[src/rtl/cpu_pkg.sv]
`default_nettype none
// +----------------------------------------------------------------------------+
// | cpu_pkg                                                                    |
// | Shared CPU-core types: address/data widths, fetch entry, fetch FSM states. |
// | Revision: 1.0                                                              |
// +----------------------------------------------------------------------------+
package cpu_pkg;

  localparam int CPU_ADDR_W = 16;
  localparam int CPU_DATA_W = 8;

  typedef struct packed {
    logic [CPU_ADDR_W-1:0] pc;
    logic [CPU_DATA_W-1:0] data;
  } fetch_entry_t;

  typedef enum logic [1:0] {
    ST_IDLE = 2'd0,
    ST_WAIT = 2'd1,
    ST_DROP = 2'd2
  } fetch_state_t;

endpackage
`default_nettype wire

[src/rtl/fetch_stage_if.sv]
`default_nettype none
// +----------------------------------------------------------------------------+
// | fetch_stage_if                                                             |
// | Memory read port, redirect input and decode-side valid/ready handshake.    |
// | Revision: 1.0                                                              |
// +----------------------------------------------------------------------------+
interface fetch_stage_if
  import cpu_pkg::*;
#(
  parameter int ADDR_W = CPU_ADDR_W,
  parameter int DATA_W = CPU_DATA_W
);

  logic              mem_req;
  logic [ADDR_W-1:0] mem_addr;
  logic              mem_ack;
  logic [DATA_W-1:0] mem_data;
  logic              redirect;
  logic [ADDR_W-1:0] redirect_pc;
  logic              out_valid;
  logic [DATA_W-1:0] out_data;
  logic [ADDR_W-1:0] out_pc;
  logic              out_ready;

  // master = the fetch stage, slave = memory / redirect source / decode
  modport master (
    output mem_req, mem_addr, out_valid, out_data, out_pc,
    input  mem_ack, mem_data, redirect, redirect_pc, out_ready
  );

  modport slave (
    input  mem_req, mem_addr, out_valid, out_data, out_pc,
    output mem_ack, mem_data, redirect, redirect_pc, out_ready
  );

endinterface
`default_nettype wire

[src/rtl/fetch_fifo.sv]
`default_nettype none
// +----------------------------------------------------------------------------+
// | fetch_fifo                                                                 |
// | Synchronous FIFO of fetched {pc,data} entries; flush beats push.           |
// | Revision: 1.0                                                              |
// +----------------------------------------------------------------------------+
module fetch_fifo
  import cpu_pkg::*;
#(
  parameter int WIDTH = $bits(fetch_entry_t),
  parameter int DEPTH = 4
) (
  input  wire logic                    clk,
  input  wire logic                    rst,
  input  wire logic                    push,
  input  wire logic                    pop,
  input  wire logic                    flush,
  input  wire logic [WIDTH-1:0]        din,
  output logic      [$clog2(DEPTH):0]  count,
  output logic      [WIDTH-1:0]        head
);

  localparam int PTR_W = $clog2(DEPTH);
  localparam logic [PTR_W:0] c_full = (PTR_W+1)'(DEPTH);

  logic [WIDTH-1:0] r_mem [DEPTH];
  logic [PTR_W-1:0] r_wr_ptr;
  logic [PTR_W-1:0] r_rd_ptr;
  logic [PTR_W:0]   r_count;
  logic             w_do_push;
  logic             w_do_pop;

  assign w_do_pop  = pop && (r_count != '0);
  // A simultaneous pop frees the slot, so a full FIFO can still accept a push
  assign w_do_push = push && ((r_count != c_full) || w_do_pop);

  always_ff @(posedge clk or posedge rst) begin
    if (rst) begin
      r_wr_ptr <= '0;
      r_rd_ptr <= '0;
      r_count  <= '0;
      for (int i = 0; i < DEPTH; i++) begin
        r_mem[i] <= '0;
      end
    end else if (flush) begin
      r_wr_ptr <= '0;
      r_rd_ptr <= '0;
      r_count  <= '0;
    end else begin
      if (w_do_push) begin
        r_mem[r_wr_ptr] <= din;
        r_wr_ptr        <= r_wr_ptr + PTR_W'(1);
      end
      if (w_do_pop) begin
        r_rd_ptr <= r_rd_ptr + PTR_W'(1);
      end
      case ({w_do_push, w_do_pop})
        2'b10:   r_count <= r_count + (PTR_W+1)'(1);
        2'b01:   r_count <= r_count - (PTR_W+1)'(1);
        default: r_count <= r_count;
      endcase
    end
  end

  assign count = r_count;
  assign head  = r_mem[r_rd_ptr];

endmodule
`default_nettype wire

[src/rtl/fetch_stage.sv]
`default_nettype none
// +----------------------------------------------------------------------------+
// | fetch_stage                                                                |
// | Instruction fetch: PC, single-outstanding memory FSM, entry FIFO, redirect.|
// | Revision: 1.0                                                              |
// +----------------------------------------------------------------------------+
module fetch_stage
  import cpu_pkg::*;
#(
  parameter int                ADDR_W     = CPU_ADDR_W,
  parameter int                DATA_W     = CPU_DATA_W,
  parameter int                FIFO_DEPTH = 4,
  parameter logic [ADDR_W-1:0] RESET_PC   = '0
) (
  input wire logic      clk,
  input wire logic      rst,
  fetch_stage_if.master bus
);

  localparam int CNT_W   = $clog2(FIFO_DEPTH) + 1;
  localparam int ENTRY_W = ADDR_W + DATA_W;

  fetch_state_t       r_state;
  logic [ADDR_W-1:0]  r_pc;
  logic [ADDR_W-1:0]  r_mem_addr;
  logic               r_mem_req;

  logic [ADDR_W-1:0]  w_pc_inc;
  logic [CNT_W-1:0]   w_count;
  logic [CNT_W-1:0]   w_occupancy;
  logic               w_issue_ok;
  logic               w_push;
  logic               w_pop;
  logic               w_out_valid;
  logic [ENTRY_W-1:0] w_head;

  assign w_pc_inc    = r_pc + ADDR_W'(1);
  assign w_out_valid = (w_count != '0);
  assign w_pop       = w_out_valid && bus.out_ready && !bus.redirect;
  assign w_push      = (r_state == ST_WAIT) && bus.mem_ack && !bus.redirect;

  // Buffered entries plus the outstanding request: every ack is guaranteed a slot
  assign w_occupancy = w_count + CNT_W'(r_mem_req);
  assign w_issue_ok  = (w_occupancy < CNT_W'(FIFO_DEPTH));

  always_ff @(posedge clk or posedge rst) begin
    if (rst) begin
      r_state    <= ST_IDLE;
      r_pc       <= RESET_PC;
      r_mem_req  <= 1'b0;
      r_mem_addr <= RESET_PC;
    end else if (bus.redirect) begin
      r_pc <= bus.redirect_pc;
      case (r_state)
        ST_WAIT, ST_DROP: begin
          if (bus.mem_ack) begin
            r_state   <= ST_IDLE;
            r_mem_req <= 1'b0;
          end else begin
            // Old request must still complete; its data is thrown away
            r_state <= ST_DROP;
          end
        end
        default: begin
          r_state    <= ST_WAIT;
          r_mem_req  <= 1'b1;
          r_mem_addr <= bus.redirect_pc;
        end
      endcase
    end else begin
      case (r_state)
        ST_IDLE: begin
          if (w_issue_ok) begin
            r_state    <= ST_WAIT;
            r_mem_req  <= 1'b1;
            r_mem_addr <= r_pc;
          end
        end
        ST_WAIT: begin
          if (bus.mem_ack) begin
            r_pc <= w_pc_inc;
            if (w_issue_ok) begin
              r_mem_addr <= w_pc_inc;
            end else begin
              r_state   <= ST_IDLE;
              r_mem_req <= 1'b0;
            end
          end
        end
        ST_DROP: begin
          if (bus.mem_ack) begin
            if (w_issue_ok) begin
              r_state    <= ST_WAIT;
              r_mem_addr <= r_pc;
            end else begin
              r_state   <= ST_IDLE;
              r_mem_req <= 1'b0;
            end
          end
        end
        default: begin
          r_state   <= ST_IDLE;
          r_mem_req <= 1'b0;
        end
      endcase
    end
  end

  fetch_fifo #(
    .WIDTH (ENTRY_W),
    .DEPTH (FIFO_DEPTH)
  ) u_fifo (
    .clk   (clk),
    .rst   (rst),
    .push  (w_push),
    .pop   (w_pop),
    .flush (bus.redirect),
    .din   ({r_pc, bus.mem_data}),
    .count (w_count),
    .head  (w_head)
  );

  assign bus.mem_req   = r_mem_req;
  assign bus.mem_addr  = r_mem_addr;
  assign bus.out_valid = w_out_valid;
  assign bus.out_pc    = w_head[ENTRY_W-1:DATA_W];
  assign bus.out_data  = w_head[DATA_W-1:0];

endmodule
`default_nettype wire

[src/flat_wrapper.sv]
// flat-port wrapper written by rule: the top's interface ports become plain ports
module fetch_stage_flat import cpu_pkg::*;
#(
  parameter int                ADDR_W     = CPU_ADDR_W,
  parameter int                DATA_W     = CPU_DATA_W,
  parameter int                FIFO_DEPTH = 4,
  parameter logic [ADDR_W-1:0] RESET_PC   = '0
)
  (clk, rst, bus_mem_req, bus_mem_addr, bus_out_valid, bus_out_data, bus_out_pc, bus_mem_ack, bus_mem_data, bus_redirect, bus_redirect_pc, bus_out_ready);
  fetch_stage_if #(.ADDR_W(ADDR_W), .DATA_W(DATA_W)) bus_i ();
  input wire logic clk;
  input wire logic rst;
  output wire logic [$bits(bus_i.mem_req)-1:0] bus_mem_req;
  output wire logic [$bits(bus_i.mem_addr)-1:0] bus_mem_addr;
  output wire logic [$bits(bus_i.out_valid)-1:0] bus_out_valid;
  output wire logic [$bits(bus_i.out_data)-1:0] bus_out_data;
  output wire logic [$bits(bus_i.out_pc)-1:0] bus_out_pc;
  input wire logic [$bits(bus_i.mem_ack)-1:0] bus_mem_ack;
  input wire logic [$bits(bus_i.mem_data)-1:0] bus_mem_data;
  input wire logic [$bits(bus_i.redirect)-1:0] bus_redirect;
  input wire logic [$bits(bus_i.redirect_pc)-1:0] bus_redirect_pc;
  input wire logic [$bits(bus_i.out_ready)-1:0] bus_out_ready;
  assign bus_mem_req = bus_i.mem_req;
  assign bus_mem_addr = bus_i.mem_addr;
  assign bus_out_valid = bus_i.out_valid;
  assign bus_out_data = bus_i.out_data;
  assign bus_out_pc = bus_i.out_pc;
  assign bus_i.mem_ack = bus_mem_ack;
  assign bus_i.mem_data = bus_mem_data;
  assign bus_i.redirect = bus_redirect;
  assign bus_i.redirect_pc = bus_redirect_pc;
  assign bus_i.out_ready = bus_out_ready;
  fetch_stage #(.ADDR_W(ADDR_W), .DATA_W(DATA_W), .FIFO_DEPTH(FIFO_DEPTH), .RESET_PC(RESET_PC)) u_core (.clk(clk), .rst(rst), .bus(bus_i));
endmodule
[config.mk]
export PLATFORM = asap7
export DESIGN_NAME = fetch_stage_flat
export DESIGN_NICKNAME = d
export VERILOG_FILES = /design/src/rtl/cpu_pkg.sv /design/src/rtl/fetch_stage_if.sv /design/src/rtl/fetch_fifo.sv /design/src/rtl/fetch_stage.sv /design/src/flat_wrapper.sv
export SDC_FILE = /design/constraint.sdc
export NUM_CORES = 1
export LEC_CHECK = 0
export ABC_AREA = 1
export BUFFER_PORTS_ARGS = -buffer_cell BUFx2_ASAP7_75t_R
export CAP_MARGIN = 20
export CORE_ASPECT_RATIO = 0.5
export CORE_MARGIN = 1
export CORE_UTILIZATION = 55
export CORNER = BC
export DETAILED_ROUTE_END_ITERATION = 7
export PLACE_DENSITY = 0.76
export SLEW_MARGIN = 20
export SYNTH_ARGS = -nofsm -noshare
export SYNTH_HDL_FRONTEND = slang
export SYNTH_SLANG_ARGS = --single-unit
[constraint.sdc]
# times in ps, capacitances in fF
create_clock -name clk -period 640 [get_ports clk]
set_input_delay 128 -clock clk [delete_from_list [all_inputs] [get_ports clk]]
set_output_delay 128 -clock clk [all_outputs]
set_load 2 [all_outputs]
==> results of run 1 <==
[flip-flops by register name, indices dropped and copies added, names as in the netlist]
| name | flops |
|---|---|
| u_core.u_fifo.r_mem | 96 |
| u_core.bus.mem_addr | 16 |
| u_core.r_pc | 16 |
| u_core.u_fifo.count | 3 |
| u_core.r_state | 2 |
| u_core.u_fifo.r_rd_ptr | 2 |
| u_core.u_fifo.r_wr_ptr | 2 |
| u_core.bus.mem_req | 1 |
[power by group]
part | leakage (nW) | total [W] | internal [W] | switching, W
clock network | 4.56 | 0.000328 | 0.000193 | 0.000135
logic | 43.8 | 0.000709 | 0.000327 | 0.000382
registers | 17.0 | 0.000564 | 0.000477 | 0.0000866
total | 65.4 | 0.00160 | 0.000997 | 0.000604
[cells by family (layout without fill, tap and decap cells)]
| kind of cell | after synthesis | after routing | synth area share (%) |
|---|---|---|---|
| compound gates | 291 | 291 | 24.7 |
| xor+xnor | 4 | 4 | 0.564 |
| buf+inv | 102 | 162 | 6.25 |
| flops | 138 | 138 | 46.0 |
| other cells | 1 | 138 | 0.0385 |
| simple gates | 264 | 264 | 22.5 |
[routing by layer]
| metal | wire (um) | vias to the layer above | share of wire, % |
|---|---|---|---|
| M7 | 0 | - | 0 |
| M6 | 0 | 0 | 0 |
| M5 | 58 | 0 | 2.6 |
| M4 | 245 | 71 | 11 |
| M3 | 1010 | 489 | 46 |
| M2 | 878 | 4314 | 40 |
| M1 | - | 2870 | - |
[final cells by class]
cell class / count / area [um2]
clock buffer: 23 / 4.29
clock inverter: 9 / 0.744
fill: 1106 / 73.9
inverter: 51 / 2.33
multi-input combinational: 559 / 54.2
sequential: 138 / 52.3
tap: 74 / 2.16
tie: 138 / 6.04
timing repair buffer: 79 / 6.33
[layout by cell type (no fill, tap or decap), types with 7 or more instances in the layout]
| cell | instances |
|---|---|
| AND2x2 | 32 |
| AND3x1 | 7 |
| AO21x1 | 184 |
| AOI21x1 | 33 |
| BUFx10 | 16 |
| BUFx2 | 73 |
| DFFASRHQNx1 | 138 |
| INVx1 | 47 |
| NAND2x1 | 106 |
| NAND3x1 | 14 |
| NOR2x1 | 86 |
| NOR3x1 | 11 |
| OA21x2 | 51 |
| OAI21x1 | 15 |
| TIEHIx1 | 138 |
[critical path, stage by stage]
cell	delay (ps)
BUFx2	43
INVx1	85
NAND3x2	44
NOR2x2	23
AND2x2	24
NAND2x1	46
BUFx3	52
OA21x2	27
[path summary, 6_finish.rpt]
path | endpoint | cells past startpoint | from | slack, ps
max in group asynchronous | u_core.u_fifo.r_mem[7]$_DFFE_PP0P_ | 4 | rst | 399
setup reg to reg | u_core.u_fifo.r_mem[77]$_DFFE_PP0P_ | 8 | u_core.r_state[1]$_DFFE_PP0P_ | 310
setup / recovery | u_core.u_fifo.r_mem[77]$_DFFE_PP0P_ | 8 | bus_redirect | 196
hold reg to reg | u_core.bus.mem_addr[3]$_DFFE_PP0P_ | 1 | u_core.bus.mem_addr[3]$_DFFE_PP0P_ | 39
hold / removal | u_core.bus.mem_addr[3]$_DFFE_PP0P_ | 1 | u_core.bus.mem_addr[3]$_DFFE_PP0P_ | 39
min in group asynchronous | u_core.bus.mem_addr[14]$_DFFE_PP0P_ | 2 | rst | 91
[stage by stage]
step / hold slack, ps / instance area (um2) / util (%) / power [W]
after floorplan: 36.9 / 120 / - / 0.00117
after global placement: 38.5 / 123 / 60.6 / 0.00127
after detailed placement: 38.2 / 123 / 60.8 / 0.00128
after CTS: 38.8 / 128 / 63.3 / 0.00161
after global routing: 39.6 / 128 / 63.5 / 0.00166
final: 38.7 / 128 / 63.5 / 0.00160
==> impl_results.md, run 1 <==
* Root buf cell: BUFx4
* Global Route Usage Sum at 10.2%
* Final nets at 1013
* Post-CTS Hold Buffers at 0
* Ys flop type: DFFASRHQNx1
* Initial DRC count at 134
* Place WS at 143 ps
* M4 Usage GRT at 3.16%
* Largest net degree at the start of global routing at 75
* Non-filler instance count after layout at 1071
* Initial Util at 56.2%
* Worst Path Required at 685 ps
* Port-buffer cells at 70
* Gr ovfl total at 0
* Cells after Synth at 800
* Core footprint at 202 um2
* Cell with the most instances after synthesis: AO21x1
* DR WL/cell at 2.05 um
* Vias at 7744
* IO Pins at 71
* Share of layout cells above drive strength 1 at 21.3%
* Number of global-route vias before repair at 7170
* MaxCap Viol Count at 0
* Max Clock Skew at 5.06 ps
* Worst Tran Pin Value at 184 ps
* Fmax at 2250 MHz
* CTS Buffer Depth at 2
* Library cells used by synthesis at 31
* Top cells by count, synth: 184 x AO21x1, 138 x DFFASRHQNx1, 106 x NAND2x1
* Critical Path AT at 489 ps
* Final setup margin at 196 ps
* Post-CTS setup buffers at 0
* Critical Path Start Type: input pin
* Final WL at 2190 um
* GRT Max-Usage Layer: M2
* Leak pwr at 65.4 nW
* RD Place Congestion at 0.561
* Setup TNS at 0 ps
* Pwr/cell area at 12500 nW/um2
* # H-tree levels at 4
* Post-synthesis sequential area ratio at 46.0%
* Clk slew on worst S/H paths at 11 ps
* CTS tree: done
* Critical path class: input pin to flip-flop
* Worst slew margin at 42.6%
* Critical path fanouts, max at 34
* Routed Antenna Nets at 0
* Peak supply drop at 3.29 mV
* GRT M2 Usage at 25.6%
* Synth top area cells: DFFASRHQNx1 46%, AO21x1 14%, NAND2x1 8.2%
* Top cell type's share of synthesized area at 46.0%
* Min Clock Period, post-route at 444 ps
* Final antenna diode count at 0
* # setup viols final at 0
* Crit end category: flip-flop
* Max-slew violation total from the final report at 0
* Row count at 37
* RSZ-0062 raised after global routing: no
* Die ar. at 272 um2
* Chip Width at 22.3 um
* Status: finished, final reports clean
* M3 Use GR at 18.9%
* Num CTS Buffers at 17
* Async set-reset flop share out of synthesis at 100%
* DRC Markers at 0
* Post-DP HPWL at 1440 um
* Period utilisation layout at 69.4%
* Placed insts at 1038
* Clock sink total at 138
* Hold Fails Final Rpt at 0
* DR vias/cell at 7.23
* YS warnings at 1
* Die Y at 12.2 um
* Leading area contributor after synthesis: DFFASRHQNx1
* Yosys reg bits at 138
* Hold crit path type: flip-flop to flip-flop
* Mean post-synth cell area at 0.142 um2
* Number of gates resized after CTS at 0
* Clk Latency, worst-skew pair at 64 ps
* Mapped Area at 114 um2
* Synthesis-to-finish area growth at 13.0%
* First-pass GRT wire length at 3580 um
* First drt pass iteration count at 4
Note: power is estimated with default switching activity, not from simulation.
==> run 2: changes to the inputs <==
==> constraint.sdc (replaced) <==
# times in ps, capacitances in fF
create_clock -name clk -period 435 [get_ports clk]
set_input_delay 87 -clock clk [delete_from_list [all_inputs] [get_ports clk]]
set_output_delay 87 -clock clk [all_outputs]
set_load 2 [all_outputs]
==> run 2 against run 1 <==
Wire length increased by 1.6%. Critical path depth shrank 2. Combinational power is 47% higher. Critical path type is now flip-flop to output port. Highest routed layer unchanged.
==> impl_results.md, run 2 (synthesis results as in run 1) <==
* Hold crit path type: flip-flop to flip-flop (unchanged)
* Worst Tran Pin Value at 179 ps (was 184 ps)
* Layout Utilization at 63.4% (was 63.5%)
* Post-CTS Hold Buffers at 0 (unchanged)
* DR WL/cell at 2.08 um (was 2.05 um)
* Initial DRC count at 194 (was 134)
* RSZ-0062 raised after global routing: no (unchanged)
* Max Clock Skew at 3.90 ps (was 5.06 ps)
* Sw Ratio at 37.6% (was 37.7%)
* Setup TNS at 0 ps (unchanged)
* Max-slew violation total from the final report at 0 (unchanged)
* Chip Width at 22.3 um (unchanged)
* First drt pass iteration count at 4 (unchanged)
* MaxCap Viol Count at 0 (unchanged)
* DR vias/cell at 7.32 (was 7.23)
* Place WS at 82.8 ps (was 143 ps)
* Worst Path Required at 348 ps (was 685 ps)
* Post-DP Area at 123 um2 (about the same)
* Final antenna diode count at 0 (unchanged)
* Final setup margin at 63.2 ps (was 196 ps)
* Crit end category: output port (was flip-flop)
* Combinational power share at 44.0% (was 44.3%)
* Worst slew margin at 44.1% (was 42.6%)
* Peak supply drop at 4.67 mV (was 3.29 mV)
* Number of global-route vias before repair at 7150 (was 7170)
* Num CTS Buffers at 17 (unchanged)
* Routed Antenna Nets at 0 (unchanged)
* Initial Util at 56.2% (unchanged)
* Max reg flops at 96 (unchanged)
* Leak pwr at 65.3 nW (was 65.4 nW)
* Die Y at 12.2 um (unchanged)
* Die ar. at 272 um2 (unchanged)
* First-pass GRT wire length at 3610 um (was 3580 um)
* Vias at 7844 (was 7744)
* Biggest register: u_core.u_fifo.r_mem (unchanged)
* DRC Markers at 0 (unchanged)
* CTS tree: done (unchanged)
* Critical Path Start Type: flip-flop (was input pin)
* Largest net degree at the start of global routing at 68 (was 75)
* Final nets at 1015 (was 1013)
* Synthesis-to-finish area growth at 12.9% (was 13.0%)
* RD Place Congestion at 0.561 (about the same)
* Final WL at 2230 um (was 2190 um)
* Post-route cell area at 128 um2 (about the same)
* Flop pwr share at 35.1% (was 35.2%)
* Placed insts at 1041 (was 1038)
* Gr ovfl total at 0 (unchanged)
* Clk Latency, worst-skew pair at 62 ps (was 64 ps)
* Critical path class: flip-flop to output port (was input pin to flip-flop)
* Post-CTS setup buffers at 0 (unchanged)
* Commonest non-fill, non-tap cell in the layout: AO21x1 (unchanged)
* CTS Buffer Depth at 2 (unchanged)
* Clk slew on worst S/H paths at 12 ps (was 11 ps)
* # setup viols final at 0 (unchanged)
* Core footprint at 202 um2 (unchanged)
* Min Clock Period, post-route at 372 ps
* Commonest non-fill, non-tap cells in the layout: 184 x AO21x1, 138 x DFFASRHQNx1, 138 x TIEHIx1 (unchanged)
* Post-DP HPWL at 1450 um (was 1440 um)
* Critical Path AT at 285 ps (was 489 ps)
* Clk pwr share at 21.0% (was 20.5%)
* # H-tree levels at 4 (unchanged)
* Number of gates resized after CTS at 0 (unchanged)
* Row count at 37 (unchanged)
* Internal power component at 0.00147 W (was 0.000997 W)
* Period utilisation layout at 85.5%
* Fmax at 2690 MHz
* Critical path fanouts, max at 26 (was 34)
* Hold Fails Final Rpt at 0 (unchanged)
* Global Route Usage Sum at 10.2% (about the same)
* Root buf cell: BUFx4 (unchanged)
* Non-filler instance count after layout at 1072 (was 1071)
* Net Sw Power at 0.000889 W (was 0.000604 W)
* Pwr/cell area at 18400 nW/um2 (was 12500 nW/um2)
* Port-buffer cells at 70 (unchanged)
* Status: finished, final reports clean (unchanged)
* Share of layout cells above drive strength 1 at 21.3% (about the same)
* Clock sink total at 138 (unchanged)
* IO Pins at 71 (unchanged)
run 2: changes by cell type in the layout (fill, tap and decap cells not counted):
cell | before | now
BUFx3 | 6 | 9
BUFx16f | 1 | 0
BUFx6f | 1 | 2
INVx3 | 6 | 5
BUFx2 | 73 | 72
run 2: layout make-up:
cell class | instances | area [um2]
clock buffers | 23 | 4.45
clock inverters | 8 | 0.671
fillers | 1078 | 74.0
inverters | 51 | 2.33
multi-input cells | 559 | 54.2
flip-flops and latches | 138 | 52.3
well taps | 74 | 2.16
tie cells | 138 | 6.04
repair buffers | 81 | 6.18
run 2: per-layer routing:
metal	track usage [%]	wire length, um	vias up
M6	0	0	0
M2	25.7	871	4407
M3	19.4	1060	502
M1	-	-	2873
M5	2.42	49	0
M7	0	0	-
M4	2.68	250	62
run 2: power groups by stage:
stage | clock (W) | combinational, W | sequential [W]
6_report | 0.000495 | 0.00104 | 0.000828
5_1_grt | 0.000513 | 0.00109 | 0.000837
4_1_cts | 0.000498 | 0.00104 | 0.000828
3_5_place_dp | 0 | 0.00104 | 0.000837
3_3_place_gp | 0 | 0.00103 | 0.000835
2_1_floorplan | 0 | 0.000901 | 0.000825
run 2: critical path, cell delays in order (launching register included):
cell	delay (ps)
DFFASRHQNx1	43
INVx1	57
BUFx3	48
AO21x1	23
AO21x1	17
NAND2x1	10
BUFx2	17
run 2: stage by stage:
stage               power (W)  hold WS, ps
floorplan             0.00173         36.9
global placement      0.00186         38.4
detailed placement    0.00187         38.1
CTS                   0.00237         38.9
global route          0.00244         38.5
finish                0.00236         38.7
run 2: final timing paths:
| path | from | end | slack [ps] | cells after the start |
|---|---|---|---|---|
| worst max-delay path | u_core.u_fifo.r_rd_ptr[0]$_DFFE_PP0P_ | bus_out_pc[3] | 63 | 6 |
| worst min-delay path | u_core.bus.mem_addr[0]$_DFFE_PP0P_ | u_core.bus.mem_addr[0]$_DFFE_PP0P_ | 39 | 1 |
| worst max register to register | u_core.r_state[1]$_DFFE_PP0P_ | u_core.u_fifo.r_mem[78]$_DFFE_PP0P_ | 124 | 8 |
| worst min register to register | u_core.bus.mem_addr[0]$_DFFE_PP0P_ | u_core.bus.mem_addr[0]$_DFFE_PP0P_ | 39 | 1 |
| max in group asynchronous | rst | u_core.u_fifo.r_rd_ptr[1]$_DFFE_PP0P_ | 275 | 3 |
| min in group asynchronous | rst | u_core.bus.mem_addr[11]$_DFFE_PP0P_ | 49 | 2 |
